Note: the PDK is modified. The flow below ran on ASAP7 with modified .lib files, in which the cells' delays, pin capacitances and power were randomly rescaled. The results are therefore not those of the original ASAP7. The other PDK files (.lef, .gds, wire RC) are unchanged.

**src/rtl/cpu_pkg.sv**
```systemverilog
// Shared RV64 pipeline definitions: data widths, the NOP encoding, the default
// reset PC and the payload handed from fetch to decode.
package cpu_pkg;

    localparam int unsigned XLEN = 64;
    localparam int unsigned ILEN = 32;

    localparam logic [ILEN-1:0] INST_NOP         = 32'h0000_0013;
    localparam logic [XLEN-1:0] DEFAULT_RESET_PC = 64'h0;

    // One fetched instruction together with the PC it was fetched from.
    typedef struct packed {
        logic [ILEN-1:0] inst;
        logic [XLEN-1:0] pc;
    } fetch_entry_t;

endpackage

```
**src/rtl/inst_fetch_if.sv**
```systemverilog
// Fetch-stage bus bundle: EX redirect, instruction-memory request/response
// channel and the decode-side valid/ready slot.
//   master : the fetch stage
//   slave  : its environment (EX, instruction memory, decode)
interface inst_fetch_if;
    import cpu_pkg::*;

    logic            redirect_valid;
    logic [XLEN-1:0] redirect_pc;

    logic            imem_req_valid;
    logic            imem_req_ready;
    logic [XLEN-1:0] imem_req_addr;
    logic            imem_resp_valid;
    logic [ILEN-1:0] imem_resp_data;

    logic            id_valid;
    logic            id_ready;
    logic [ILEN-1:0] id_inst;
    logic [XLEN-1:0] id_pc;

    modport master (
        input  redirect_valid, redirect_pc,
        output imem_req_valid, imem_req_addr,
        input  imem_req_ready, imem_resp_valid, imem_resp_data,
        output id_valid, id_inst, id_pc,
        input  id_ready
    );

    modport slave (
        output redirect_valid, redirect_pc,
        input  imem_req_valid, imem_req_addr,
        output imem_req_ready, imem_resp_valid, imem_resp_data,
        input  id_valid, id_inst, id_pc,
        output id_ready
    );

endinterface

```
**src/rtl/inst_fifo.sv**
```systemverilog
// Synchronous FIFO with flush, used as the fetch instruction buffer.
//   clk, rstn       : clock, async active-low reset
//   flush           : empties the FIFO; overrides push and pop that cycle
//   push, push_data : write one entry (caller guarantees no overflow)
//   pop             : drop the head entry (caller guarantees not empty)
//   occ             : registered occupancy
//   head            : entry at the read pointer (undefined when empty)
module inst_fifo #(
    parameter int unsigned DEPTH = 2,
    parameter int unsigned WIDTH = 96
) (
    input  logic                         clk,
    input  logic                         rstn,
    input  logic                         flush,
    input  logic                         push,
    input  logic [WIDTH-1:0]             push_data,
    input  logic                         pop,
    output logic [$clog2(DEPTH+1)-1:0]   occ,
    output logic [WIDTH-1:0]             head
);

    localparam int unsigned AW = $clog2(DEPTH);
    localparam int unsigned CW = $clog2(DEPTH + 1);

    logic [WIDTH-1:0] mem [DEPTH];
    logic [AW-1:0]    wr_ptr;
    logic [AW-1:0]    rd_ptr;

    // Pointers and occupancy; DEPTH is a power of two so pointers wrap naturally.
    always_ff @(posedge clk or negedge rstn) begin
        if (!rstn) begin
            wr_ptr <= '0;
            rd_ptr <= '0;
            occ    <= '0;
        end else if (flush) begin
            wr_ptr <= '0;
            rd_ptr <= '0;
            occ    <= '0;
        end else begin
            if (push) wr_ptr <= wr_ptr + AW'(1);
            if (pop)  rd_ptr <= rd_ptr + AW'(1);
            if (push && !pop)      occ <= occ + CW'(1);
            else if (!push && pop) occ <= occ - CW'(1);
        end
    end

    // Storage needs no reset; occupancy qualifies every read.
    always_ff @(posedge clk) begin
        if (push && !flush) mem[wr_ptr] <= push_data;
    end

    assign head = mem[rd_ptr];

endmodule

```
**src/rtl/inst_fetch.sv**
```systemverilog
// RV64 instruction-fetch stage. Holds the PC, issues word reads on the imem
// request channel, buffers in-order responses and presents {inst, pc} to decode.
// EX redirects reload the PC, flush the buffer and discard in-flight responses.
//   clk, rstn : clock, async active-low reset
//   bus       : inst_fetch_if.master (redirect, imem req/resp, decode slot)
module inst_fetch
    import cpu_pkg::*;
#(
    parameter logic [XLEN-1:0] RESET_PC   = DEFAULT_RESET_PC,
    parameter int unsigned     FIFO_DEPTH = 2
) (
    input  logic          clk,
    input  logic          rstn,
    inst_fetch_if.master  bus
);

    localparam int unsigned AW = $clog2(FIFO_DEPTH);
    localparam int unsigned CW = $clog2(FIFO_DEPTH + 1);

    logic [XLEN-1:0] pc;
    logic [CW-1:0]   inflight;
    logic [CW-1:0]   drop_cnt;
    logic [CW-1:0]   occ;
    logic [XLEN-1:0] pcq [FIFO_DEPTH];
    logic [AW-1:0]   pcq_wr;
    logic [AW-1:0]   pcq_rd;

    fetch_entry_t    head;
    fetch_entry_t    push_entry_c;
    logic            credit_c;
    logic            issue_c;
    logic            resp_c;
    logic            push_c;
    logic            pop_c;

    // Buffered plus outstanding words may never exceed the buffer size, so a
    // response always has room to land.
    assign credit_c = ((CW+1)'(occ) + (CW+1)'(inflight)) < (CW+1)'(FIFO_DEPTH);

    assign bus.imem_req_valid = rstn && !bus.redirect_valid && credit_c;
    assign bus.imem_req_addr  = pc;

    assign issue_c = bus.imem_req_valid && bus.imem_req_ready;
    assign resp_c  = bus.imem_resp_valid;
    // A response in a redirect cycle belongs to the wrong path and is dropped.
    assign push_c  = resp_c && !bus.redirect_valid && (drop_cnt == '0);
    assign pop_c   = bus.id_valid && bus.id_ready && !bus.redirect_valid;

    assign push_entry_c = '{inst: bus.imem_resp_data, pc: pcq[pcq_rd]};

    // PC, outstanding-request bookkeeping and wrong-path drop counter.
    always_ff @(posedge clk or negedge rstn) begin
        if (!rstn) begin
            pc       <= RESET_PC;
            inflight <= '0;
            drop_cnt <= '0;
            pcq_wr   <= '0;
            pcq_rd   <= '0;
        end else begin
            if (bus.redirect_valid) pc <= bus.redirect_pc & ~XLEN'(3);
            else if (issue_c)       pc <= pc + XLEN'(4);

            if (issue_c) pcq_wr <= pcq_wr + AW'(1);
            if (resp_c)  pcq_rd <= pcq_rd + AW'(1);

            inflight <= inflight + CW'(issue_c) - CW'(resp_c);

            // Everything still outstanding after this cycle is wrong-path.
            if (bus.redirect_valid)           drop_cnt <= inflight - CW'(resp_c);
            else if (resp_c && drop_cnt != '0) drop_cnt <= drop_cnt - CW'(1);
        end
    end

    // Request PCs, consumed in order as responses return.
    always_ff @(posedge clk) begin
        if (issue_c) pcq[pcq_wr] <= pc;
    end

    inst_fifo #(
        .DEPTH (FIFO_DEPTH),
        .WIDTH ($bits(fetch_entry_t))
    ) u_buf (
        .clk       (clk),
        .rstn      (rstn),
        .flush     (bus.redirect_valid),
        .push      (push_c),
        .push_data (push_entry_c),
        .pop       (pop_c),
        .occ       (occ),
        .head      (head)
    );

    assign bus.id_valid = (occ != '0);
    assign bus.id_inst  = bus.id_valid ? head.inst : INST_NOP;
    assign bus.id_pc    = bus.id_valid ? head.pc   : '0;

    resp_needs_inflight: assert property (
        @(posedge clk) disable iff (!rstn) bus.imem_resp_valid |-> (inflight != '0)
    );

endmodule

```
**src/flat_wrapper.sv**
```systemverilog
// flat-port wrapper written by rule: the top's interface ports become plain ports
module inst_fetch_flat import cpu_pkg::*;
#(
    parameter logic [XLEN-1:0] RESET_PC   = DEFAULT_RESET_PC,
    parameter int unsigned     FIFO_DEPTH = 2
)
  (clk, rstn, bus_redirect_valid, bus_redirect_pc, bus_imem_req_valid, bus_imem_req_addr, bus_imem_req_ready, bus_imem_resp_valid, bus_imem_resp_data, bus_id_valid, bus_id_inst, bus_id_pc, bus_id_ready);
  inst_fetch_if bus_i ();
  input  logic clk;
  input  logic rstn;
  input wire logic [$bits(bus_i.redirect_valid)-1:0] bus_redirect_valid;
  input wire logic [$bits(bus_i.redirect_pc)-1:0] bus_redirect_pc;
  output wire logic [$bits(bus_i.imem_req_valid)-1:0] bus_imem_req_valid;
  output wire logic [$bits(bus_i.imem_req_addr)-1:0] bus_imem_req_addr;
  input wire logic [$bits(bus_i.imem_req_ready)-1:0] bus_imem_req_ready;
  input wire logic [$bits(bus_i.imem_resp_valid)-1:0] bus_imem_resp_valid;
  input wire logic [$bits(bus_i.imem_resp_data)-1:0] bus_imem_resp_data;
  output wire logic [$bits(bus_i.id_valid)-1:0] bus_id_valid;
  output wire logic [$bits(bus_i.id_inst)-1:0] bus_id_inst;
  output wire logic [$bits(bus_i.id_pc)-1:0] bus_id_pc;
  input wire logic [$bits(bus_i.id_ready)-1:0] bus_id_ready;
  assign bus_i.redirect_valid = bus_redirect_valid;
  assign bus_i.redirect_pc = bus_redirect_pc;
  assign bus_imem_req_valid = bus_i.imem_req_valid;
  assign bus_imem_req_addr = bus_i.imem_req_addr;
  assign bus_i.imem_req_ready = bus_imem_req_ready;
  assign bus_i.imem_resp_valid = bus_imem_resp_valid;
  assign bus_i.imem_resp_data = bus_imem_resp_data;
  assign bus_id_valid = bus_i.id_valid;
  assign bus_id_inst = bus_i.id_inst;
  assign bus_id_pc = bus_i.id_pc;
  assign bus_i.id_ready = bus_id_ready;
  inst_fetch #(.RESET_PC(RESET_PC), .FIFO_DEPTH(FIFO_DEPTH)) u_core (.clk(clk), .rstn(rstn), .bus(bus_i));
endmodule
```
**config.mk**
```make
export PLATFORM = asap7
export DESIGN_NAME = inst_fetch_flat
export DESIGN_NICKNAME = d
export VERILOG_FILES = /design/src/rtl/cpu_pkg.sv /design/src/rtl/inst_fetch_if.sv /design/src/rtl/inst_fifo.sv /design/src/rtl/inst_fetch.sv /design/src/flat_wrapper.sv
export SDC_FILE = /design/constraint.sdc
export NUM_CORES = 1
export LEC_CHECK = 0
export BUFFER_PORTS_ARGS = -buffer_cell BUFx2_ASAP7_75t_R
export CAP_MARGIN = 20
export CELL_PAD_IN_SITES_DETAIL_PLACEMENT = 1
export CELL_PAD_IN_SITES_GLOBAL_PLACEMENT = 2
export CORE_MARGIN = 1.2
export CORE_UTILIZATION = 25
export CORNER = WC
export DETAILED_ROUTE_END_ITERATION = 12
export PLACE_DENSITY = 0.58
export SKIP_CTS_REPAIR_TIMING = 1
export SLEW_MARGIN = 20
export SYNTH_ARGS = -nofsm -noshare
export SYNTH_HDL_FRONTEND = slang
export SYNTH_SLANG_ARGS = --single-unit
export WC_NLDM_LIB_FILES = /design/modified/asap7sc7p5t_AO_RVT_SS_nldm_211120.lib /design/modified/asap7sc7p5t_INVBUF_RVT_SS_nldm_220122.lib /design/modified/asap7sc7p5t_OA_RVT_SS_nldm_211120.lib /design/modified/asap7sc7p5t_SIMPLE_RVT_SS_nldm_211120.lib /design/modified/asap7sc7p5t_SEQ_RVT_SS_nldm_220123.lib
```
**constraint.sdc**
```tcl
# times in ps, capacitances in fF
create_clock -name clk -period 980 [get_ports clk]
set_input_delay 98 -clock clk [delete_from_list [all_inputs] [get_ports clk]]
set_output_delay 98 -clock clk [all_outputs]
set_load 10 [all_outputs]
```
**asap7_excerpts/config.mk**
```make
# Some lines of asap7/config.mk
# A value set with ?= is a default, which the design's own settings replace.
export DONT_USE_CELLS          = *x1p*_ASAP7* *xp*_ASAP7*
export DONT_USE_CELLS          += SDF* ICG*
export IO_PLACER_H             ?= M4
export IO_PLACER_V             ?= M5
export PLACE_DENSITY ?= 0.60
export MIN_ROUTING_LAYER       ?= M2
export MIN_CLK_ROUTING_LAYER   ?= M4
export MAX_ROUTING_LAYER       ?= M7
```
**asap7_excerpts/tech.lef**
```lef
# Some lines of asap7/lef/asap7_tech_1x_201209.lef
LAYER M2
  TYPE ROUTING ;
  DIRECTION HORIZONTAL ;
  WIDTH 0.018 ;
  PITCH 0.045 0.036 ;
END M2
LAYER M3
  TYPE ROUTING ;
  DIRECTION VERTICAL ;
  PITCH 0.036 ;
  WIDTH 0.018 ;
END M3
LAYER M4
  TYPE ROUTING ;
  DIRECTION HORIZONTAL ;
  PITCH 0.048 ;
  WIDTH 0.024 ;
END M4
LAYER M5
  TYPE ROUTING ;
  DIRECTION VERTICAL ;
  PITCH 0.048 ;
  WIDTH 0.024 ;
END M5
LAYER M6
  TYPE ROUTING ;
  DIRECTION HORIZONTAL ;
  PITCH 0.064 ;
  WIDTH 0.032 ;
END M6
LAYER M7
  TYPE ROUTING ;
  DIRECTION VERTICAL ;
  PITCH 0.064 ;
  WIDTH 0.032 ;
  TYPE ROUTING ;
  DIRECTION VERTICAL ;
END M7
# Some lines of asap7/lef/asap7sc7p5t_28_R_1x_220121a.lef
SITE asap7sc7p5t
  CLASS CORE ;
  SIZE 0.054 BY 0.270 ;
END asap7sc7p5t
```
**asap7_excerpts/setRC.tcl**
```tcl
# Some lines of asap7/setRC.tcl
# Resistance in kohm and capacitance in fF, per um of wire. Final timing uses extracted values instead.
set_layer_rc -layer M2 -resistance 4.62311E-02 -capacitance 1.84542E-01
set_layer_rc -layer M3 -resistance 3.63251E-02 -capacitance 1.53955E-01
set_layer_rc -layer M4 -resistance 2.03083E-02 -capacitance 1.89434E-01
set_layer_rc -layer M5 -resistance 1.93005E-02 -capacitance 1.71593E-01
set_layer_rc -layer M6 -resistance 1.18619E-02 -capacitance 1.76146E-01
set_layer_rc -layer M7 -resistance 1.25311E-02 -capacitance 1.47030E-01
set_wire_rc -signal -resistance 3.23151E-02 -capacitance 1.73323E-01
set_wire_rc -clock -resistance 5.13971E-02 -capacitance 1.44549E-01
```
**asap7_excerpts/modified/cells.lib**
```liberty
/* Modified .lib (not the original ASAP7 values) */
/* An excerpt, not the whole library; the values are the modified ones that the flow read. Cells:
   for some kinds of gate, the type with the most instances after synthesis of run 1. Some cells of
   the worst setup path after synthesis of run 1 are included. Some of that path's arcs have their
   delay table, with only the index points near the path's slews and loads. Of an arc's conditions,
   only those that set its delay on the path are kept. Further tables are examples, with their first
   few index points only. All files have the units and conditions of the first. Everything else is
   left out. */
/* /design/modified/asap7sc7p5t_AO_RVT_SS_nldm_211120.lib (modified) */
library (asap7sc7p5t_AO_RVT_SS_nldm_211120) {
  delay_model : table_lookup;
  capacitive_load_unit (1,ff);
  leakage_power_unit : "1pW";
  time_unit : "1ps";
  voltage_unit : "1V";
  nom_voltage : 0.63;
  lu_table_template (delay_template_7x7_x1) {
    variable_1 : input_net_transition;
    variable_2 : total_output_net_capacitance;
  }
  power_lut_template (power_template_7x7_x1) {
    variable_1 : input_transition_time;
    variable_2 : total_output_net_capacitance;
  }
  cell (AO21x1_ASAP7_75t_R) {
    area : 0.08748;
    leakage_power () {
      value : 1467.92;
    }
    pin (Y) {
      direction : output;
      function : "(A1 * A2) + (B)";
      max_capacitance : 46.08;
      internal_power () {
        related_pin : "B";
        when : "(!A1 * !A2)";
        rise_power (power_template_7x7_x1) {
          index_1 ("5, 10");
          index_2 ("0.72, 1.44, 2.88");
          values ( \
            "0.0982552, 0.101478, 0.103942", \
            "0.0954091, 0.098757, 0.101453" \
          );
        }
      }
    }
    pin (A1) {
      direction : input;
      capacitance : 0.591682;
    }
    pin (A2) {
      direction : input;
      capacitance : 0.60749;
    }
    pin (B) {
      direction : input;
      capacitance : 0.608512;
    }
  }
  cell (AO222x2_ASAP7_75t_R) {
    area : 0.17496;
    pin (Y) {
      direction : output;
      function : "(A1 * A2) + (B1 * B2) + (C1 * C2)";
      max_capacitance : 92.16;
      timing () {
        related_pin : "B2";
        timing_sense : positive_unate;
        timing_type : combinational;
        when : "(A1 * !A2 * B1 * C1 * !C2)";
        cell_fall (delay_template_7x7_x1) {
          index_1 ("10, 20, 40");
          index_2 ("1.44, 2.88");
          values ( \
            "81.2046, 89.8105", \
            "84.1133, 92.6868", \
            "89.7315, 98.3466" \
          );
        }
      }
    }
    pin (A1) {
      direction : input;
      capacitance : 0.581754;
    }
    pin (A2) {
      direction : input;
      capacitance : 0.547448;
    }
    pin (B1) {
      direction : input;
      capacitance : 0.578221;
    }
    pin (B2) {
      direction : input;
      capacitance : 0.529278;
    }
    pin (C1) {
      direction : input;
      capacitance : 0.629564;
    }
    pin (C2) {
      direction : input;
      capacitance : 0.57969;
    }
  }
}
/* /design/modified/asap7sc7p5t_INVBUF_RVT_SS_nldm_220122.lib (modified) */
library (asap7sc7p5t_INVBUF_RVT_SS_nldm_211120) {
  lu_table_template (delay_template_7x7_x1) {
    variable_1 : input_net_transition;
    variable_2 : total_output_net_capacitance;
  }
  power_lut_template (power_template_7x7_x1) {
    variable_1 : input_transition_time;
    variable_2 : total_output_net_capacitance;
  }
  cell (BUFx2_ASAP7_75t_R) {
    area : 0.0729;
    leakage_power () {
      value : 886.373;
    }
    pin (Y) {
      direction : output;
      function : "A";
      max_capacitance : 92.16;
      internal_power () {
        related_pin : "A";
        rise_power (power_template_7x7_x1) {
          index_1 ("5, 10, 20");
          index_2 ("1.44, 2.88");
          values ( \
            "0.224572, 0.2348", \
            "0.221467, 0.231353", \
            "0.214637, 0.223014" \
          );
        }
      }
    }
    pin (A) {
      direction : input;
      capacitance : 0.56728;
    }
  }
  cell (BUFx6f_ASAP7_75t_R) {
    area : 0.1458;
    pin (Y) {
      direction : output;
      function : "A";
      max_capacitance : 184.32;
      timing () {
        related_pin : "A";
        timing_sense : positive_unate;
        timing_type : combinational;
        cell_fall (delay_template_7x7_x1) {
          index_1 ("40, 80");
          index_2 ("5.76, 11.52");
          values ( \
            "61.381, 70.1982", \
            "77.6904, 87.0336" \
          );
        }
      }
    }
    pin (A) {
      direction : input;
      capacitance : 1.25355;
    }
  }
  cell (INVx1_ASAP7_75t_R) {
    area : 0.04374;
    leakage_power () {
      value : 586.941;
    }
    pin (Y) {
      direction : output;
      function : "!A";
      max_capacitance : 46.08;
      timing () {
        related_pin : "A";
        timing_sense : negative_unate;
        timing_type : combinational;
        cell_rise (delay_template_7x7_x1) {
          index_1 ("5, 10");
          index_2 ("0.72, 1.44, 2.88");
          values ( \
            "8.34627, 12.2836, 20.0581", \
            "9.83262, 13.7971, 21.5805" \
          );
        }
      }
    }
    pin (A) {
      direction : input;
      capacitance : 0.561403;
    }
  }
}
/* /design/modified/asap7sc7p5t_OA_RVT_SS_nldm_211120.lib (modified) */
library (asap7sc7p5t_OA_RVT_SS_nldm_211120) {
  lu_table_template (delay_template_7x7_x1) {
    variable_1 : input_net_transition;
    variable_2 : total_output_net_capacitance;
  }
  cell (OA21x2_ASAP7_75t_R) {
    area : 0.10206;
    leakage_power () {
      value : 1472.45;
    }
    pin (Y) {
      direction : output;
      function : "(A1 * B) + (A2 * B)";
      max_capacitance : 92.16;
      timing () {
        related_pin : "A1";
        timing_sense : positive_unate;
        timing_type : combinational;
        cell_rise (delay_template_7x7_x1) {
          index_1 ("5, 10, 20");
          index_2 ("1.44, 2.88");
          values ( \
            "38.3506, 45.7194", \
            "40.2951, 47.674", \
            "44.6795, 52.0233" \
          );
        }
      }
    }
    pin (A1) {
      direction : input;
      capacitance : 0.389884;
    }
    pin (A2) {
      direction : input;
      capacitance : 0.412622;
    }
    pin (B) {
      direction : input;
      capacitance : 0.404022;
    }
  }
}
/* /design/modified/asap7sc7p5t_SIMPLE_RVT_SS_nldm_211120.lib (modified) */
library (asap7sc7p5t_SIMPLE_RVT_SS_nldm_211120) {
  lu_table_template (delay_template_7x7_x1) {
    variable_1 : input_net_transition;
    variable_2 : total_output_net_capacitance;
  }
  cell (AND2x2_ASAP7_75t_R) {
    area : 0.08748;
    leakage_power () {
      value : 2055.2;
    }
    pin (Y) {
      direction : output;
      function : "(A * B)";
      max_capacitance : 92.16;
      timing () {
        related_pin : "B";
        timing_sense : positive_unate;
        timing_type : combinational;
        cell_fall (delay_template_7x7_x1) {
          index_1 ("20, 40, 80");
          index_2 ("1.44, 2.88");
          values ( \
            "41.4616, 47.2436", \
            "50.3191, 55.9951", \
            "64.023, 70.2203" \
          );
        }
      }
    }
    pin (A) {
      direction : input;
      capacitance : 0.344572;
    }
    pin (B) {
      direction : input;
      capacitance : 0.377599;
    }
  }
  cell (NAND2x1_ASAP7_75t_R) {
    area : 0.08748;
    leakage_power () {
      value : 520.149;
    }
    pin (Y) {
      direction : output;
      function : "(!A) + (!B)";
      max_capacitance : 46.08;
      timing () {
        related_pin : "A";
        timing_sense : negative_unate;
        timing_type : combinational;
        cell_rise (delay_template_7x7_x1) {
          index_1 ("5, 10");
          index_2 ("0.72, 1.44");
          values ( \
            "20.9837, 27.6374", \
            "23.2886, 29.9994" \
          );
        }
      }
    }
    pin (A) {
      direction : input;
      capacitance : 0.943397;
    }
    pin (B) {
      direction : input;
      capacitance : 0.942933;
    }
  }
  cell (NOR2x1_ASAP7_75t_R) {
    area : 0.08748;
    leakage_power () {
      value : 1054.97;
    }
    pin (Y) {
      direction : output;
      function : "(!A * !B)";
      max_capacitance : 46.08;
      timing () {
        related_pin : "A";
        timing_sense : negative_unate;
        timing_type : combinational;
        cell_rise (delay_template_7x7_x1) {
          index_1 ("5, 10");
          index_2 ("0.72, 1.44");
          values ( \
            "21.4748, 28.636", \
            "23.9883, 31.2026" \
          );
        }
      }
    }
    pin (A) {
      direction : input;
      capacitance : 0.714556;
    }
    pin (B) {
      direction : input;
      capacitance : 0.726297;
    }
  }
  cell (OR3x1_ASAP7_75t_R) {
    area : 0.08748;
    leakage_power () {
      value : 504.731;
    }
    pin (Y) {
      direction : output;
      function : "(A) + (B) + (C)";
      max_capacitance : 46.08;
      timing () {
        related_pin : "B";
        timing_sense : positive_unate;
        timing_type : combinational;
        cell_fall (delay_template_7x7_x1) {
          index_1 ("20, 40");
          index_2 ("1.44, 2.88");
          values ( \
            "77.7319, 91.4551", \
            "84.3697, 98.0345" \
          );
        }
      }
    }
    pin (A) {
      direction : input;
      capacitance : 0.532704;
    }
    pin (B) {
      direction : input;
      capacitance : 0.495576;
    }
    pin (C) {
      direction : input;
      capacitance : 0.496081;
    }
  }
  cell (TIEHIx1_ASAP7_75t_R) {
    area : 0.04374;
    leakage_power () {
      value : 0.654542;
    }
    pin (H) {
      direction : output;
      function : "1";
    }
  }
  cell (XNOR2x2_ASAP7_75t_R) {
    area : 0.16038;
    leakage_power () {
      value : 3017.56;
    }
    pin (Y) {
      direction : output;
      function : "(A * B) + (!A * !B)";
      max_capacitance : 92.16;
      timing () {
        related_pin : "A";
        timing_sense : positive_unate;
        timing_type : combinational;
        when : "B";
        cell_rise (delay_template_7x7_x1) {
          index_1 ("5, 10, 20");
          index_2 ("1.44, 2.88");
          values ( \
            "30.2923, 35.8828", \
            "31.5495, 37.1419", \
            "34.0272, 39.6094" \
          );
        }
      }
    }
    pin (A) {
      direction : input;
      capacitance : 0.739797;
    }
    pin (B) {
      direction : input;
      capacitance : 0.704209;
    }
  }
}
/* /design/modified/asap7sc7p5t_SEQ_RVT_SS_nldm_220123.lib (modified) */
library (asap7sc7p5t_SEQ_RVT_SS_nldm_220123) {
  lu_table_template (delay_template_7x7) {
    variable_1 : input_net_transition;
    variable_2 : total_output_net_capacitance;
  }
  power_lut_template (passive_power_template_7x1) {
    variable_1 : input_transition_time;
  }
  cell (DFFASRHQNx1_ASAP7_75t_R) {
    area : 0.37908;
    pin (QN) {
      direction : output;
      function : "IQN";
      max_capacitance : 46.08;
      timing () {
        related_pin : "CLK";
        timing_sense : non_unate;
        timing_type : rising_edge;
        cell_fall (delay_template_7x7) {
          index_1 ("5, 10, 20");
          index_2 ("1.44, 2.88");
          values ( \
            "88.8014, 102.855", \
            "90.6361, 104.692", \
            "94.2774, 108.339" \
          );
        }
      }
    }
    pin (CLK) {
      direction : input;
      capacitance : 0.48172;
    }
    pin (D) {
      direction : input;
      capacitance : 0.58587;
    }
    pin (RESETN) {
      direction : input;
      capacitance : 0.781468;
    }
    pin (SETN) {
      direction : input;
      capacitance : 1.13932;
    }
    ff (IQN,IQNN) {
      clear : "!SETN";
      clocked_on : "CLK";
      next_state : "!D";
      preset : "!RESETN";
    }
  }
  cell (DFFHQNx1_ASAP7_75t_R) {
    area : 0.2916;
    leakage_power () {
      value : 2077.84;
    }
    pin (QN) {
      direction : output;
      function : "IQN";
      max_capacitance : 46.08;
    }
    pin (CLK) {
      direction : input;
      capacitance : 0.495768;
      internal_power () {
        when : "(!D * !QN)";
        fall_power (passive_power_template_7x1) {
          index_1 ("5, 10");
          values ( \
            "0.568641, 0.565991" \
          );
        }
      }
    }
    pin (D) {
      direction : input;
      capacitance : 0.582446;
    }
    ff (IQN,IQNN) {
      clocked_on : "CLK";
      next_state : "!D";
    }
  }
}
```
# results with the modified .lib
# [After elaboration in Yosys (flattened, before gate mapping)]
# Memory sizes are Yosys's and may differ from the RTL's.
# Cells that the tools add are included.
[op_classes] n_lt_le_gt_ge=1 reduce_logical=22 n_bitwise=0 div_mod_pow=0 muxes=17 add_sub_neg=12 n_mul=0 n_shift=0 n_eq_ne=0
[op_table] cell="$mux W64" count=3
[op_table] cell="$add A64 B3 Y64 const B" count=1
[op_table] cell="$mux W32" count=1
[op_table] cell="$reduce_bool A2 Y1" count=6
[op_table] cell="$logic_and A1 B1 Y1" count=11
[op_table] cell="$mux W2" count=5
[op_table] cell="$mux W1" count=8
[op_table] cell="$add A1 B1 Y1 const B" count=4
[op_table] cell="$sub A2 B1 Y2" count=2
[op_table] cell="$sub A2 B1 Y2 const B" count=2
[op_table] cell="$add A2 B2 Y3" count=1
[op_table] cell="$logic_not A1 Y1" count=3
[op_table] cell="$lt A3 B2 Y1 const B" count=1
[op_table] cell="$reduce_bool A3 Y1" count=1
[op_table] cell="$add A2 B1 Y2" count=1
[op_table] cell="$add A2 B1 Y2 const B" count=1
[op_table] cell="$logic_not A2 Y1" count=1
[word_totals] mem_bits_rw=320 n_memories=2 in_bits=102 out_inout_bits=162 romBits=0 latch_bits=0 regBits=74
[mem_list] name="u_core.u_buf.mem" words=2 word_bits=96 read_ports=1 rd_ports_with_merged_regs=0 write_ports=1 line_no="inst_fifo.sv:25" rtl="logic [WIDTH-1:0] mem [DEPTH];"
[mem_list] name="u_core.pcq" words=2 word_bits=64 read_ports=1 rd_ports_with_merged_regs=0 write_ports=1 line_no="inst_fetch.sv:24" rtl="logic [XLEN-1:0] pcq [FIFO_DEPTH];"

# [Longest topological paths before layout]
# Gate-level depths: netlist of run 1.
[logic_depth] depth_word=8 depth_mapped=8 ltp_nobuf=6

# [Cells and area by module]
# From an unflattened synthesis of run 1, not the netlist that was laid out.
[unflattened] cells_unflattened=2482 area_unflattened_um2=302.710
[modules_own_cells] module="inst_fetch" cells_each=1433 seq_area_each_um2=61.936 instances=1 area_per_inst_um2=168.224
[modules_own_cells] module="inst_fifo" cells_each=1049 seq_area_each_um2=57.504 instances=1 area_per_inst_um2=134.486

# [Worst setup path before layout of run 1]
# OpenSTA, ideal clock, no wires.
[synth_path] path_kind="register to register" from="register u_core.pc[5], in the netlist u_core.bus.imem_req_addr[5]" to="register u_core.pc[51], in the netlist u_core.bus.imem_req_addr[51]" slack_ps=171.2 path_stages_with_launch=8 setup_time_ps=14.8 t_arrival_ps=794.0 t_required_ps=965.2 path_cell_list="DFFASRHQNx1 OR5x1 OR4x2 BUFx6f OR3x1 OR4x1 AND2x2 AO222x2"
[synth_via] elab_chain_len=3
[synth_lines] item="start: declaration" line_no="inst_fetch.sv:20" rtl="logic [XLEN-1:0] pc;"
[synth_lines] item="start signal: assignment" line_no="inst_fetch.sv:60" rtl="if (bus.redirect_valid) pc <= bus.redirect_pc & ~XLEN'(3);"
[synth_lines] item="start signal: assignment" line_no="inst_fetch.sv:61" rtl="else if (issue_c) pc <= pc + XLEN'(4);"
[synth_lines] item="$add A64 B3 Y64" line_no="inst_fetch.sv:61"
[synth_lines] item="$mux W64" line_no="inst_fetch.sv:61"
[synth_lines] item="$mux W64" line_no="inst_fetch.sv:60"
# No other way between the ends. The select of a mux whose other input is x is not followed.
# A chain may end at the register's enable or synchronous reset.

# [Worst setup path in the final report of run 1]
[layout_path] from="register u_core.u_buf.occ[1]" to="output port bus_id_pc[49]"
[layout_via] elab_chain_len=2
[layout_lines] item="start: declaration" line_no="inst_fifo.sv:18" rtl="output logic [$clog2(DEPTH+1)-1:0] occ,"
[layout_lines] item="start signal: assignment" line_no="inst_fifo.sv:42" rtl="if (push && !pop) occ <= occ + CW'(1);"
[layout_lines] item="start signal: assignment" line_no="inst_fifo.sv:43" rtl="else if (!push && pop) occ <= occ - CW'(1);"
[layout_lines] item="$reduce_bool A2 Y1" line_no="inst_fetch.sv:93" rtl="assign bus.id_valid = (occ != '0);"
[layout_lines] item="$mux W64" line_no="inst_fetch.sv:95" rtl="assign bus.id_pc = bus.id_valid ? head.pc : '0;"
[layout_lines] item="end: declaration" line_no="flat_wrapper.sv:20" rtl="output wire logic [$bits(bus_i.id_pc)-1:0] bus_id_pc;"
# No other way between the ends.

# [The excerpt's cells in the synthesized netlist of run 1]
[synth_cells_by_type] cell_type="BUFx2" count=368 total_area_um2=26.827
[synth_cells_by_type] cell_type="DFFHQNx1" count=312 total_area_um2=90.979
[synth_cells_by_type] cell_type="AO21x1" count=259 total_area_um2=22.657
[synth_cells_by_type] cell_type="INVx1" count=243 total_area_um2=10.629
[synth_cells_by_type] cell_type="NAND2x1" count=226 total_area_um2=19.770
[synth_cells_by_type] cell_type="NOR2x1" count=214 total_area_um2=18.721
[synth_cells_by_type] cell_type="OA21x2" count=198 total_area_um2=20.208
[synth_cells_by_type] cell_type="OR3x1" count=102 total_area_um2=8.923
[synth_cells_by_type] cell_type="DFFASRHQNx1" count=72 total_area_um2=27.294
[synth_cells_by_type] cell_type="AND2x2" count=18 total_area_um2=1.575
[synth_cells_by_type] cell_type="XNOR2x2" count=10 total_area_um2=1.604
[synth_cells_by_type] cell_type="AO222x2" count=3 total_area_um2=0.525
[synth_cells_by_type] cell_type="BUFx6f" count=1 total_area_um2=0.146
[synth_cells_by_type] cell_type="TIEHIx1" count=1 total_area_um2=0.044
[synth_cells_by_type] cell_type="types not in the excerpt (20)" count=261 total_area_um2=30.268
[synth_cells_by_type] cell_type="all cells" count=2288 total_area_um2=280.169

# [Cell delays on the worst setup path before layout of run 1]
# OpenSTA, ideal clock, no wires.
[synth_path_start] path_kind="register to register" launch_clk_at_ps=0.0
[synth_arcs] cell_type="DFFASRHQNx1" arc="CLK -> QN" edge_in_out="rise -> fall" input_transition_ps=0.0 fanout=5 output_load_fF=2.38 arc_delay_ps=96.1 out_arrival_ps=96.1
[synth_arcs] cell_type="OR5x1" arc="D -> Y" edge_in_out="fall -> fall" input_transition_ps=54.2 fanout=7 output_load_fF=3.50 arc_delay_ps=152.1 out_arrival_ps=248.2
[synth_arcs] cell_type="OR4x2" arc="B -> Y" edge_in_out="fall -> fall" input_transition_ps=83.7 fanout=6 output_load_fF=3.69 arc_delay_ps=142.3 out_arrival_ps=390.5
[synth_arcs] cell_type="BUFx6f" arc="A -> Y" edge_in_out="fall -> fall" input_transition_ps=61.9 fanout=10 output_load_fF=5.95 arc_delay_ps=70.6 out_arrival_ps=461.1
[synth_arcs] cell_type="OR3x1" arc="B -> Y" edge_in_out="fall -> fall" input_transition_ps=30.1 fanout=5 output_load_fF=2.78 arc_delay_ps=93.8 out_arrival_ps=555.0
[synth_arcs] cell_type="OR4x1" arc="A -> Y" edge_in_out="fall -> fall" input_transition_ps=60.5 fanout=3 output_load_fF=1.95 arc_delay_ps=110.0 out_arrival_ps=665.0
[synth_arcs] cell_type="AND2x2" arc="B -> Y" edge_in_out="fall -> fall" input_transition_ps=54.3 fanout=1 output_load_fF=0.53 arc_delay_ps=51.5 out_arrival_ps=716.5
[synth_arcs] cell_type="AO222x2" arc="B2 -> Y" edge_in_out="fall -> fall" input_transition_ps=15.0 fanout=1 output_load_fF=0.58 arc_delay_ps=77.5 out_arrival_ps=794.0
[synth_capture] t_arrival_ps=794.0 t_required_ps=965.2 slack_ps=171.2

# results with the modified .lib
==> qor.csv, run 1 <==
metric,value,unit
M3 routed WL,3667,um
Tcrit/Tclk final,95.09,%
Sink Count,384,
DRC viols,0,
final setup violating endpoints,0,
"count leader, synth",BUFx2,
routed via count,20470,
CP endpoint kind,output pin,
slowest cell delay on critical path,121,ps
end of the worst register-to-register path,u_core.bus.imem_req_addr[63],
die area,1287,um2
wire length per cell,2.684,um
sequential area share after synthesis,42.21,%
share of the synthesized area in the top cell type,32.47,%
Post-Synthesis Cells,2288,
"top cells by count, synth","BUFx2 (368), DFFHQNx1 (312), AO21x1 (259)",
hold slack,14.16,ps
vias in the first global route,18100,
Mapped Avg Cell Area,0.1225,um2
R2R setup slack,86,ps
post-layout min period,931.9,ps
Clock Tree Buf Depth,3,
"CTS clk-pin slew, worst paths",40,ps
"Top FF cell, synth",DFFHQNx1,
# IOs,264,
Final Total Pwr,0.002338,W
Slew headroom,29.54,%
pin count of the biggest net entering global routing,135,
largest cells by area after synthesis,"DFFHQNx1 (32%), DFFASRHQNx1 (9.7%), BUFx2 (9.6%)",
M2 wire length,3454,um
DP Area,288.7,um2
hold path cells,4,
"Endpoint, Worst Hold",u_core.bus.imem_req_addr[32],
Max Slew Vio Count,0,
clk_skew,26.31,ps
Post-Syn Area,280.2,um2
Min-Delay Startpoint,bus_redirect_pc[32],
"Design Area, Final",323.6,um2
detailed router's first-iteration violation count,379,
Die Ht,35.88,um
Leakage,2263,nW
cell depth of the worst flop-to-flop path,7,
most area-hungry cell type in the Yosys netlist,DFFHQNx1,
critical path data arrival time,834,ps
routed wire length,7852,um
required time worst endpoint,882,ps
WP buf/inv,4,
global router's overall resource usage,6.949,%
Seq cells post-synth,384,
starting density of the core,25.24,%
endpoints failing hold,0,
Hold Path Class,in -> reg,
PD cells,7226,nW/um2
H-tree depth,1,
GPL Wtd Cong,0.5472,
Detailed Place HPWL,5367,um
"slowest stage cell, crit path",DFFASRHQNx1,
share of layout cells above drive strength 1,37.17,%
row count,123,
DR WL M4,520,um
worst setup path class,reg -> out,
RSZ-0062 raised after global routing,no,
CTS buffer count,25,
clock latency on the worst-skew pair,242,ps
outcome,"finished, final reports clean",
Slew @ Worst Pin,225.5,ps
wire length of the first global-routing pass,11100,um
Overflow after GRT,0,
Syn-to-layout area delta,15.50,%
total of max-cap violations,0,
setup TNS,0,ps
IO buf count,257,
worst r2r src,u_core.bus.imem_req_addr[5],
startpoint types,register,
Ys Warns,1,
Die Span X,35.88,um
maximum VDD drop,2.402,mV
core area,1110,um2
CP cell instances,NAND2x1 -> BUFx3 -> BUFx6f -> BUFx6f -> OA211x2 -> BUFx2,
drt via density,6.994,
1st-pass router iterations,4,
Final ANT Viol Nets,0,
fill cell count,6033,
count of different cell masters after synthesis,34,
"Async S/R FF share, synth",18.75,%
Max Freq,1.073,GHz
Nets,2702,
# diodes,0,
CTS root buffer,BUFx8,
cell repeated most along the worst path,BUFx6f,
"delay-heaviest family, CP",buffers and inverters,
CTS tree,built,
CP max FO,16,
==> logic make-up (layout without fill, tap and decap cells) <==
group                     Yosys count  in the layout  synth area share (%)
other                               2             76               0.03122
and+or+nand+nor                   654            654                 20.94
DFF                               384            384                 42.21
buffers and inverters             612            868                 13.42
AOI/OAI and AO/OA                 625            625                 22.76
xor gates and xnor gates           11             11                0.6297
==> per-stage QoR <==
| step | setup slack, ps | util, % | cells |
|---|---|---|---|
| 2_1_floorplan | 171.2 | - | 2362 |
| 3_3_place_gp | 105.1 | 25.97 | 2583 |
| 3_5_place_dp | 106.9 | 26.01 | 2585 |
| 4_1_cts | 12.02 | 26.88 | 2630 |
| 5_1_grt | 3.397 | 29.15 | 2926 |
| 6_report | 48.12 | 29.15 | 2926 |
==> state kept, by name, indices dropped and copies added (netlist names) <==
name / flops
u_core.pcq_rd: 1
u_core.u_buf.mem: 188
u_core.drop_cnt: 2
u_core.u_buf.rd_ptr: 1
u_core.bus.imem_req_addr: 62
u_core.u_buf.wr_ptr: 1
u_core.pcq_wr: 1
u_core.pcq: 124
u_core.u_buf.occ: 2
u_core.inflight: 2
==> worst reg2reg max path: cells and delay by family, from the launching register on <==
family / cells / stage delay, ps
AOI/OAI and AO/OA: 1 / 73
buffers and inverters: 1 / 86
DFF: 1 / 116
and+or+nand+nor: 5 / 595
==> layout make-up <==
type	instances	area [um2]	share of cell area, %
Clock buffer	32	8.719	2.694
Clock inverter	13	0.9623	0.2974
Inverter	243	10.63	3.285
Multi-Input combinational cell	1290	124.2	38.38
Sequential cell	384	118.3	36.55
Tap cell	308	8.981	2.776
Tie cell	76	3.324	1.027
Timing Repair Buffer	580	48.49	14.99
==> how the worst max path moves through the flow <==
stage / from / end / depth (start not counted)
2_1_floorplan: u_core.bus.imem_req_addr[5] / u_core.bus.imem_req_addr[51] / 7
3_3_place_gp: u_core.bus.imem_req_addr[5] / u_core.bus.imem_req_addr[63] / 6
3_5_place_dp: u_core.bus.imem_req_addr[5] / u_core.bus.imem_req_addr[63] / 6
4_1_cts: u_core.u_buf.rd_ptr / bus_id_pc[41] / 4
5_1_grt: u_core.u_buf.occ[1] / bus_id_pc[49] / 6
6_report: u_core.u_buf.occ[1] / bus_id_pc[49] / 6
==> power breakdown <==
part	internal (W)	switching (W)	total [W]
combinational	0.000571	0.000440	0.00101
clock	0.000249	0.000147	0.000397
sequential	0.000820	0.000109	0.000929
total	0.00164	0.000696	0.00234
==> placed cells by master (no fill, tap or decap), drive strengths merged, types with 29 or more instances in the layout <==
master	count
BUF	612
DFFHQN	312
AO21	259
INV	256
NAND2	226
NOR2	214
OA21	198
OR3	102
OA211	98
DFFASRHQN	72
TIEHI	72
OR4	47
AO32	29
==> layer usage <==
layer | vias up | track usage [%] | part of all wire, %
M7 | - | 0 | 0
M4 | 157 | 2.066 | 6.6
M1 | 7910 | - | -
M6 | 0 | 0 | 0
M3 | 767 | 13.77 | 47
M5 | 0 | 1.241 | 2.7
M2 | 11630 | 16.71 | 44
(Power assumes the default switching activity.)
==> inputs of run 2 (changes only) <==
--- a/config.mk
+++ b/config.mk
@@ -7,13 +7,11 @@
 export LEC_CHECK = 0
 export BUFFER_PORTS_ARGS = -buffer_cell BUFx2_ASAP7_75t_R
 export CAP_MARGIN = 20
-export CELL_PAD_IN_SITES_DETAIL_PLACEMENT = 1
-export CELL_PAD_IN_SITES_GLOBAL_PLACEMENT = 2
 export CORE_MARGIN = 1.2
 export CORE_UTILIZATION = 25
 export CORNER = WC
 export DETAILED_ROUTE_END_ITERATION = 12
-export PLACE_DENSITY = 0.58
+export PLACE_DENSITY = 0.42
 export SKIP_CTS_REPAIR_TIMING = 1
 export SLEW_MARGIN = 20
 export SYNTH_ARGS = -nofsm -noshare
# results with the modified .lib
==> run 2 against run 1 <==
Effect of this change: first-iteration DRC count rose by 23%; setup slack improved by 10 ps; sequential power hardly changed; wire length shrank 2.0%; global-route usage decreased by 0.17 points; register-to-register slack worse by 18 ps; critical path depth decreased by 1; cell count grew 0.44%; critical path type unchanged.
==> qor.csv, run 2 (synthesized netlist as in run 1, its figures left out) <==
metric,value,unit,change
outcome,"finished, final reports clean",,unchanged
setup TNS,0,ps,unchanged
"CTS clk-pin slew, worst paths",41,ps,was 40 ps
global router's overall resource usage,6.775,%,was 6.949%
required time worst endpoint,882,ps,about the same
final setup violating endpoints,0,,unchanged
worst setup path class,reg -> out,,unchanged
Tcrit/Tclk final,94.05,%,was 95.09%
most frequent cells in the layout,"BUFx2 (534), DFFHQNx1 (312), AO21x1 (259)",,"was BUFx2 (535), DFFHQNx1 (312), AO21x1 (259)"
detailed router's first-iteration violation count,466,,was 379
# IOs,264,,unchanged
vias in the first global route,17320,,was 18100
Overflow after GRT,0,,unchanged
row count,123,,unchanged
CTS tree,built,,unchanged
critical path data arrival time,824,ps,was 834 ps
Hold Path Class,in -> reg,,unchanged
IO buf count,257,,unchanged
DRC viols,0,,unchanged
1st-pass router iterations,4,,unchanged
clock latency on the worst-skew pair,251,ps,was 242 ps
# diodes,0,,unchanged
Sink Count,384,,unchanged
Detailed Place HPWL,5330,um,was 5367 um
Syn-to-layout area delta,15.82,%,was 15.50%
post-layout min period,921.7,ps,was 931.9 ps
CP endpoint kind,output pin,,unchanged
startpoint types,register,,unchanged
CTS root buffer,BUFx8,,unchanged
CP max FO,30,,was 16
PD cells,7205,nW/um2,was 7226 nW/um2
Leakage,2262,nW,was 2263 nW
M2 wire length,3368,um,was 3454 um
M3 routed WL,3508,um,was 3667 um
GPL Wtd Cong,0.5558,,was 0.5472
maximum VDD drop,1.953,mV,was 2.402 mV
Die Ht,35.88,um,unchanged
Top reg by flops,u_core.u_buf.mem,,unchanged
starting density of the core,25.24,%,unchanged
max FFs per register,188,,unchanged
routed wire length,7697,um,was 7852 um
pin count of the biggest net entering global routing,125,,was 135
Nets,2714,,was 2702
Clock Tree Buf Depth,3,,unchanged
Die Span X,35.88,um,unchanged
Max Slew Vio Count,0,,unchanged
Slew @ Worst Pin,239.1,ps,was 225.5 ps
die area,1287,um2,unchanged
hold slack,13.02,ps,was 14.16 ps
endpoints failing hold,0,,unchanged
routed via count,20650,,was 20470
CTS buffer count,25,,unchanged
"most common cell after layout, fill and taps aside",BUFx2,,unchanged
total of max-cap violations,0,,unchanged
drt via density,7.025,,was 6.994
clk_skew,27.09,ps,was 26.31 ps
wire length of the first global-routing pass,10780,um,was 11100 um
Max Freq,1.085,GHz,was 1.073 GHz
fill cell count,5185,,was 6033
RSZ-0062 raised after global routing,no,,unchanged
share of layout cells above drive strength 1,37.51,%,was 37.17%
wire length per cell,2.619,um,was 2.684 um
Slew headroom,25.27,%,was 29.54%
core area,1110,um2,unchanged
Final ANT Viol Nets,0,,unchanged
DR WL M4,620,um,was 520 um
H-tree depth,1,,unchanged
## run 2: cell types whose count changed in the layout (fill, tap and decap cells not counted), sizes merged
cell     before  now
CKINVDC       0    2
BUF         612  620
INV         256  259
## run 2: path summary, 6_finish.rpt
path	startpoint	endpoint	slack (ps)	depth (start not counted)
setup / recovery	u_core.u_buf.rd_ptr	bus_id_pc[36]	58	5
hold / removal	bus_redirect_pc[48]	u_core.bus.imem_req_addr[48]	13	4
setup reg to reg	u_core.bus.imem_req_addr[5]	u_core.bus.imem_req_addr[46]	68	7
hold reg to reg	u_core.pcq[1][15]	u_core.pcq[1][15]	106	2
max in group asynchronous	rstn	u_core.bus.imem_req_addr[4]	823	5
min in group asynchronous	rstn	u_core.bus.imem_req_addr[30]	48	5
## run 2: final cells by class
| type | instances | area, um2 | area share, % |
|---|---|---|---|
| multi-input cells | 1290 | 124.3 | 38.30 |
| flip-flops and latches | 384 | 118.3 | 36.45 |
| repair buffers | 592 | 48.92 | 15.07 |
| inverters | 243 | 10.63 | 3.276 |
| well taps | 308 | 8.981 | 2.768 |
| clock buffers | 28 | 8.252 | 2.543 |
| tie cells | 76 | 3.324 | 1.024 |
| clock inverters | 18 | 1.852 | 0.5706 |
## run 2: routing by layer
layer	vias to the layer above	GRT usage [%]	part of all wire, %
M5	2	1.263	2.6
M6	0	0	0
M7	-	0	0
M4	177	2.227	8.1
M2	11530	16.50	44
M3	1008	13.04	46
M1	7935	-	-
## run 2: where the power goes
group | switching (W) | internal (W)
logic | 0.000439 | 0.000573
registers | 0.000108 | 0.000820
clock network | 0.000151 | 0.000245
## run 2: per-stage QoR
stage | util [%] | cells | instance area (um2) | setup slack (ps) | total power (W)
floorplan | - | 2362 | 283.4 | 171.2 | 0.001883
global placement | 25.98 | 2591 | 288.4 | 106.6 | 0.001881
detailed placement | 26.05 | 2595 | 289.2 | 104.4 | 0.001899
CTS | 26.96 | 2641 | 299.3 | 13.78 | 0.002286
global route | 29.23 | 2939 | 324.5 | 11.91 | 0.002417
finish | 29.23 | 2939 | 324.5 | 58.28 | 0.002338
## run 2: critical path, cell delays in order, from the launching register on
cell         delay, ps
DFFASRHQNx1        104
BUFx3              101
BUFx5              141
NAND2x1             34
OA211x2             79
BUFx2               92
==> inputs of run 3 (changes only) <==
--- a/config.mk
+++ b/config.mk
@@ -12,6 +12,7 @@
 export CORNER = WC
 export DETAILED_ROUTE_END_ITERATION = 12
 export PLACE_DENSITY = 0.42
+export REMOVE_ABC_BUFFERS = 1
 export SKIP_CTS_REPAIR_TIMING = 1
 export SLEW_MARGIN = 20
 export SYNTH_ARGS = -nofsm -noshare
# results with the modified .lib
==> run 3 against run 2 <==
Effect of this change: cell area hardly changed; wire length is 1.7% lower; global-route usage is 0.065 points lower; combinational power hardly changed; utilization hardly changed; setup slack worse by 37 ps; via count is 1.8% lower; register-to-register slack worse by 47 ps.
==> qor.csv, run 3 (synthesized netlist as in run 1, its figures left out) <==
metric,value,unit,change
detailed router's first-iteration violation count,361,,was 466
starting density of the core,25.24,%,unchanged
post-layout min period,959.1,ps,was 921.7 ps
wire length of the first global-routing pass,10710,um,was 10780 um
GR peak layer,M2,,unchanged
Syn-to-layout area delta,15.74,%,was 15.82%
Sink Count,384,,unchanged
DRC viols,0,,unchanged
die area,1287,um2,unchanged
total of max-cap violations,0,,unchanged
CP max FO,15,,was 30
Clock Tree Buf Depth,3,,unchanged
# diodes,0,,unchanged
Top reg by flops,u_core.u_buf.mem,,unchanged
share of layout cells above drive strength 1,37.27,%,was 37.51%
GPL Wtd Cong,0.5402,,was 0.5558
critical path data arrival time,1177,ps,was 824 ps
clock latency on the worst-skew pair,243,ps,was 251 ps
Overflow after GRT,0,,unchanged
Die Ht,35.88,um,unchanged
vias in the first global route,17530,,was 17320
IO buf count,257,,unchanged
1st-pass router iterations,4,,unchanged
"CTS clk-pin slew, worst paths",42,ps,was 41 ps
startpoint types,register,,unchanged
Max Freq,1.043,GHz,was 1.085 GHz
Non-Filler Instances,2927,,was 2939
CTS root buffer,BUFx8,,unchanged
max FFs per register,188,,unchanged
outcome,"finished, final reports clean",,unchanged
wire length per cell,2.586,um,was 2.619 um
core area,1110,um2,unchanged
Tcrit/Tclk final,97.86,%,was 94.05%
drt via density,6.926,,was 7.025
Post-Place Setup Slack,57.92,ps,was 104.4 ps
required time worst endpoint,1198,ps,was 882 ps
Hold Path Class,in -> reg,,unchanged
row count,123,,unchanged
pin count of the biggest net entering global routing,141,,was 125
end of the worst register-to-register path,u_core.bus.imem_req_addr[49],,was u_core.bus.imem_req_addr[46]
GR Util M4,1.791,%,was 2.227%
Slew headroom,18.71,%,was 25.27%
CP endpoint kind,register,,was output pin
worst setup path class,reg -> reg,,was reg -> out
routed via count,20270,,was 20650
Min-Delay Startpoint,bus_redirect_pc[54],,was bus_redirect_pc[48]
routed wire length,7569,um,was 7697 um
final setup violating endpoints,0,,unchanged
Setup WS post-layout,20.93,ps,was 58.28 ps
Max Slew Vio Count,0,,unchanged
Final Total Pwr,0.002341,W,was 0.002338 W
worst r2r src,u_core.bus.imem_req_addr[5],,unchanged
Detailed Place HPWL,5338,um,was 5330 um
grt M2 use,15.54,%,was 16.50%
Nets,2703,,was 2714
H-tree depth,1,,unchanged
hold path cells,4,,unchanged
global router's overall resource usage,6.711,%,was 6.775%
clk_skew,26.35,ps,was 27.09 ps
CTS buffer count,24,,was 25
endpoints failing hold,0,,unchanged
PD cells,7219,nW/um2,was 7205 nW/um2
"Endpoint, Worst Hold",u_core.bus.imem_req_addr[54],,was u_core.bus.imem_req_addr[48]
most frequent cells in the layout,"BUFx2 (527), DFFHQNx1 (312), AO21x1 (259)",,"was BUFx2 (534), DFFHQNx1 (312), AO21x1 (259)"
Leakage,2268,nW,was 2262 nW
M3 Resource Use GR,13.76,%,was 13.04%
fin util,29.21,%,was 29.23%
maximum VDD drop,2.221,mV,was 1.953 mV
# IOs,264,,unchanged
CTS tree,built,,unchanged
Slew @ Worst Pin,260.1,ps,was 239.1 ps
"most common cell after layout, fill and taps aside",BUFx2,,unchanged
Placed Instances,2603,,was 2595
Die Span X,35.88,um,unchanged
cell depth of the worst flop-to-flop path,7,,unchanged
Final ANT Viol Nets,0,,unchanged
R2R setup slack,21,ps,was 68 ps
-- run 3: cell count changes in the layout (fill, tap and decap cells not counted), moves of 2 or more --
| cell | before | now |
|---|---|---|
| INVx3 | 3 | 5 |
| INVx1 | 246 | 244 |
| CKINVDCx6p67 | 0 | 2 |
| BUFx12 | 2 | 0 |
| BUFx2 | 534 | 527 |
| BUFx3 | 21 | 12 |
| BUFx12f | 3 | 5 |
| INVx4 | 6 | 3 |
| BUFx10 | 4 | 6 |
| BUFx6f | 11 | 19 |
-- run 3: power breakdown --
| group | leakage, nW | internal [W] | switching, W |
|---|---|---|---|
| logic | 1390 | 0.000562 | 0.000437 |
| registers | 770 | 0.000820 | 0.000108 |
| clock network | 107 | 0.000262 | 0.000150 |
| total | 2270 | 0.00164 | 0.000695 |
-- run 3: critical path, stage by stage, from the launching register on --
cell and delay (ps):
DFFASRHQNx1 117, OR5x1 166, OR4x2 191, OR3x1 166, BUFx2 112, OR2x2 69, AO32x1 60, AO21x1 46
-- run 3: cell type report --
cell class | instances | area [um2]
fill | 5204 | 785.8
clock buffer | 30 | 8.938
tie | 76 | 3.324
multi-input combinational | 1290 | 124.2
inverter | 243 | 10.63
clock inverter | 14 | 1.866
timing repair buffer | 582 | 48.06
tap | 308 | 8.981
sequential | 384 | 118.3
-- run 3: metrics by stage --
stage / hold slack [ps] / cell area [um2] / setup TNS (ps)
6_report: 14.17 / 324.3 / 0
5_1_grt: 1.227 / 324.3 / -0.7468
4_1_cts: -146.7 / 301.2 / 0
2_1_floorplan: 70.03 / 256.4 / -259207
3_3_place_gp: 105.6 / 288.5 / 0
3_5_place_dp: 105.3 / 290.4 / 0
-- run 3: routing by layer --
layer | up-vias | wire length [um]
M7 | - | 0
M2 | 11260 | 3133
M6 | 0 | 0
M4 | 203 | 532
M1 | 7912 | -
M5 | 0 | 219
M3 | 903 | 3683
-- run 3: worst max-delay path by stage --
stage                                         endpoint  slack [ps]  depth (start not counted)                   startpoint
after floorplan                      u_core.pcq[0][10]        -736                          5          u_core.u_buf.occ[0]
after global placement    u_core.bus.imem_req_addr[49]          60                          7  u_core.bus.imem_req_addr[5]
after detailed placement  u_core.bus.imem_req_addr[49]          58                          7  u_core.bus.imem_req_addr[5]
after CTS                 u_core.bus.imem_req_addr[49]          30                          7  u_core.bus.imem_req_addr[5]
after global routing                    bus_id_inst[2]        -0.7                          6          u_core.u_buf.occ[1]
final                     u_core.bus.imem_req_addr[49]          21                          7  u_core.bus.imem_req_addr[5]
